<file path="src/rtl/mul_rpt_add.sv">
// Sequential unsigned multiplier: adds A into the product B times, stepped by a
// four-state controller, with a one-cycle done pulse and a sticky carry-out flag.
module mul_rpt_add #(
  parameter int W = 32
) (
  input  logic         clk,
  input  logic         rst,
  input  logic         start,
  input  logic [W-1:0] a_in,
  input  logic [W-1:0] b_in,
  output logic [W-1:0] product,
  output logic         busy,
  output logic         done,
  output logic         ovf
);

  typedef enum logic [1:0] {
    S_IDLE  = 2'd0,
    S_CHECK = 2'd1,
    S_ADD   = 2'd2,
    S_DONE  = 2'd3
  } state_t;

  localparam logic [W-1:0] ONE = {{(W-1){1'b0}}, 1'b1};

  state_t       state_q;
  logic [W-1:0] a_q;
  logic [W-1:0] b_q;
  logic [W-1:0] p_q;
  logic         ovf_q;
  logic         busy_q;
  logic         done_q;

  logic         eqz_a_s;
  logic         eqz_b_s;
  logic [W:0]   sum_s;

  assign eqz_a_s = (a_q == {W{1'b0}});
  assign eqz_b_s = (b_q == {W{1'b0}});
  assign sum_s   = {1'b0, p_q} + {1'b0, a_q};

  // Controller and datapath; done is registered off the DONE state so the
  // pulse lands in the cycle where the FSM is already back in IDLE.
  always_ff @(posedge clk) begin
    if (rst) begin
      state_q <= S_IDLE;
      a_q     <= {W{1'b0}};
      b_q     <= {W{1'b0}};
      p_q     <= {W{1'b0}};
      ovf_q   <= 1'b0;
      busy_q  <= 1'b0;
      done_q  <= 1'b0;
    end else begin
      done_q <= (state_q == S_DONE);
      case (state_q)
        S_IDLE: begin
          if (start) begin
            a_q     <= a_in;
            b_q     <= b_in;
            p_q     <= {W{1'b0}};
            ovf_q   <= 1'b0;
            busy_q  <= 1'b1;
            state_q <= S_CHECK;
          end else begin
            busy_q  <= 1'b0;
            state_q <= S_IDLE;
          end
        end
        S_CHECK: begin
          if (eqz_a_s || eqz_b_s) begin
            busy_q  <= 1'b0;
            state_q <= S_DONE;
          end else begin
            busy_q  <= 1'b1;
            state_q <= S_ADD;
          end
        end
        S_ADD: begin
          // ADD is only entered with a non-zero counter, so b_q never wraps.
          p_q     <= sum_s[W-1:0];
          ovf_q   <= ovf_q | sum_s[W];
          b_q     <= b_q - ONE;
          busy_q  <= 1'b1;
          state_q <= S_CHECK;
        end
        S_DONE: begin
          busy_q  <= 1'b0;
          state_q <= S_IDLE;
        end
        default: begin
          busy_q  <= 1'b0;
          state_q <= S_IDLE;
        end
      endcase
    end
  end

  assign product = p_q;
  assign ovf     = ovf_q;
  assign busy    = busy_q;
  assign done    = done_q;

endmodule

</file>
<file path="config.mk">
export PLATFORM = asap7
export DESIGN_NAME = mul_rpt_add
export DESIGN_NICKNAME = d
export VERILOG_FILES = /design/src/rtl/mul_rpt_add.sv
export SDC_FILE = /design/constraint.sdc
export NUM_CORES = 1
export LEC_CHECK = 0
export ABC_AREA = 1
export BUFFER_PORTS_ARGS = -buffer_cell BUFx2_ASAP7_75t_R
export CORE_MARGIN = 1
export CORE_UTILIZATION = 35
export CORNER = WC
export CTS_CLUSTER_SIZE = 8
export DETAILED_ROUTE_END_ITERATION = 8
export PLACE_DENSITY_LB_ADDON = 0.2
export SLEW_MARGIN = 10
export SYNTH_ARGS = -nofsm -noshare
export SYNTH_HDL_FRONTEND = slang
export SYNTH_SLANG_ARGS = --single-unit
</file>
<file path="constraint.sdc">
# times in ps, capacitances in fF
create_clock -name clk -period 577 [get_ports clk]
set_input_delay 86.55 -clock clk [delete_from_list [all_inputs] [get_ports clk]]
set_output_delay 86.55 -clock clk [all_outputs]
set_load 1 [all_outputs]
</file>
==> flow_summary.json <==
{
  "p_seq_share_pct": 44.2,
  "cts_tree": "done",
  "ant_nets": 0,
  "critPathTopFamily": "compound AO/OA/AOI/OAI gates",
  "viasPerCell": 6.97,
  "p_clk_share_pct": 26.8,
  "rsz0062_at_grt": "false",
  "ys_top_cells_by_area": "DFFHQNx1, AOI21x1, NAND2x1",
  "netlist_area_um2": 119,
  "skew_ps": 8.83,
  "synthSimpleGateAreaFrac_pct": 27.8,
  "die_y_um": 20.5,
  "synth_seq_cells": 101,
  "leakage_uw": 1.65,
  "slew_headroom_pct": 36.5,
  "gp_congestion": 0.587,
  "synth_fp_nets": 1089,
  "sw_frac_of_total_pct": 33.2,
  "ys_types": 41,
  "final_common_cell": "INVx1",
  "diodes": 0,
  "required_ps": 656,
  "clk_latency_ps": 103,
  "critPathBufInv": 1,
  "comb_power_share_pct": 29.0,
  "critPathMaxFanout": 4,
  "cts_buffers": 9,
  "synth-compound-area-share_pct": 31.1,
  "final_cell_mix": "INVx1, AOI21x1, BUFx2",
  "h-tree-depth": 3,
  "status": "finished, final reports clean",
  "cp_cell_sequence": "NAND2x2, INVx1, NOR2x1, NAND2x1, OAI21x1, NAND2x1, AOI21x1, AOI21x1, AOI21x1, OAI21x1, AOI21x1",
  "power_density_nw_per_um2": 3340,
  "synth_ff_type": "DFFHQNx1",
  "synth_top_area_cell": "DFFHQNx1",
  "synthAdderAreaFrac_pct": 1.27,
  "worstMarginPinSlew_ps": 203,
  "rows": 68,
  "min_path_type": "primary input to flop",
  "cap_violations": 0,
  "ys_warn_count": 1,
  "tns_ps": 0,
  "grtUsagem4_pct": 1.96,
  "io_pins": 102,
  "internal-power_uw": 289,
  "cpMostUsedCell": "AOI21x1",
  "m2_usage_pct": 22.6,
  "min_period_ps": 505,
  "area_growth_pct": 9.26,
  "path_class": "flop to flop",
  "finalCritPeriodShare_pct": 87.4,
  "synth_comb_area_leader": "compound AO/OA/AOI/OAI gates",
  "synthXorXnorAreaFrac_pct": 5.82,
  "crit_path_top_delay_cell": "DFFHQNx1",
  "grt_pass1_vias": 8037,
  "async_flop_share_pct": 0,
  "max_freq_mhz": 1980,
  "synth_top_area_share_pct": 24.7,
  "avgSynthCellArea_um2": 0.117,
  "peakVddDrop_uv": 1180,
  "grt_pass1_wl_um": 4400,
  "finalMaxSlewViolations": 0,
  "clock_sinks": 101,
  "cts_setup_buffers": 0,
  "routedWlPerCell_um": 2.34,
  "dieArea_um2": 418,
  "drt_iter0_drc": 133,
  "finalWirelength_um": 2910,
  "synth_cells": 1021,
  "dr_total_vias": 8645,
  "cts_root_buffer": "BUFx4",
  "ys_seq_area_share_pct": 24.7,
  "initial_core_util_pct": 35.3,
  "grt_max_degree": 41,
  "grt.busiest_layer": "M2",
  "cp-start-kind": "flop",
  "endpoint_kind": "flop",
  "first_pass_iters": 3,
  "hold-worst-slack_ps": 10.1,
  "drive_gt1_share_pct": 36.2,
  "hold_viol": 0,
  "clkSlewWorstSetupHoldPaths_ps": 49,
  "fill_cells": 1757,
  "coreArea_um2": 338,
  "cts_resized": 0,
  "grt.total_usage_pct": 8.61,
  "portBuffers": 101,
  "arrival_ps": 583,
  "overflow": 0,
  "setup_viol_count_final": 0,
  "hpwl_um": 2310,
  "cts_buffer_depth": 2,
  "grt_util_m3_pct": 15.5,
  "die_w_um": 20.5,
  "drc": 0,
  "max_stage_delay_ps": 129,
  "power_switching_uw": 144,
  "hold_buffers": 0,
  "nets": 1167
}
==> cells in the mapped netlist (4+ instances only) <==
cell / count
AO22x1: 16
INVx1: 138
AND2x4: 9
XOR2x2: 24
AND3x1: 15
NAND2x1: 108
AOI22x1: 8
NOR3x1: 4
BUFx2: 44
AOI21x1: 122
NAND2x2: 17
DFFHQNx1: 101
OA211x2: 17
AND2x2: 48
NOR2x1: 77
OA21x2: 77
NOR2x2: 19
AO21x1: 22
AND4x1: 13
OR3x1: 10
INVx2: 16
OAI21x1: 62
MAJx2: 10
OR2x2: 7
XNOR2x2: 16
==> layout make-up <==
type / instances / area (um2) / area share, %
tap: 136 / 3.97 / 3.05
multi-input combinational: 716 / 78.7 / 60.4
timing repair buffer: 117 / 8.79 / 6.75
clock buffer: 14 / 2.08 / 1.60
sequential: 101 / 29.5 / 22.6
inverter: 154 / 7.06 / 5.42
clock inverter: 2 / 0.190 / 0.146
==> sequential cells by signal, indices dropped and copies added, names as in the netlist <==
name and cells:
done 1, product 32, b_q 32, busy 1, ovf 1, state_q 2
a_q 32
==> power groups by stage <==
stage          Clock [uW]  Combinational (uW)  Sequential (uW)
4_1_cts               119                 127              192
6_report              117                 126              192
3_5_place_dp            0                 127              199
3_3_place_gp            0                 127              199
2_1_floorplan           0                 110              196
5_1_grt               124                 133              193
==> stage by stage <==
| stage | setup slack, ps | util, % | std cells | cell area (um2) | total power, uW |
|---|---|---|---|---|---|
| after floorplan | 127 | - | 1021 | 119 | 306 |
| after global placement | 87.7 | 37.8 | 1224 | 128 | 326 |
| after detailed placement | 83.4 | 37.8 | 1224 | 128 | 326 |
| after CTS | 73.9 | 38.5 | 1240 | 130 | 438 |
| after global routing | 52.4 | 38.5 | 1240 | 130 | 450 |
| final | 72.4 | 38.5 | 1240 | 130 | 435 |
==> kinds of logic after synthesis <==
logic type      after synthesis
fa+ha+maj                    11
flops                       101
simple gates                334
xor+xnor                     43
compound gates              328
buf+inv                     204
==> worst paths after layout <==
check,slack (ps),cells after the start,end,from
worst min-delay path,10,3,b_q[8]$_SDFFE_PP0P_,b_in[8]
worst max register to register,72,11,product[20]$_SDFFE_PP0P_,a_q[3]$_SDFFE_PP0P_
worst max-delay path,72,11,product[20]$_SDFFE_PP0P_,a_q[3]$_SDFFE_PP0P_
worst min register to register,107,3,b_q[31]$_SDFFE_PP0P_,b_q[31]$_SDFFE_PP0P_
==> per-layer routing <==
metal  wire length [um]  part of all wire [%]
M6                    0                     0
M2                 1360                    47
M7                    0                     0
M3                 1280                    44
M4                  183                   6.3
M5                   76                   2.6
==> worst register-to-register path, stage delays in order, from the launching register on <==
cell	delay, ps
DFFHQNx1	129
NAND2x2	47
INVx1	22
NOR2x1	25
NAND2x1	26
OAI21x1	33
NAND2x1	33
AOI21x1	58
AOI21x1	39
AOI21x1	28
OAI21x1	22
AOI21x1	18
Note: power is estimated with default switching activity, not from simulation.
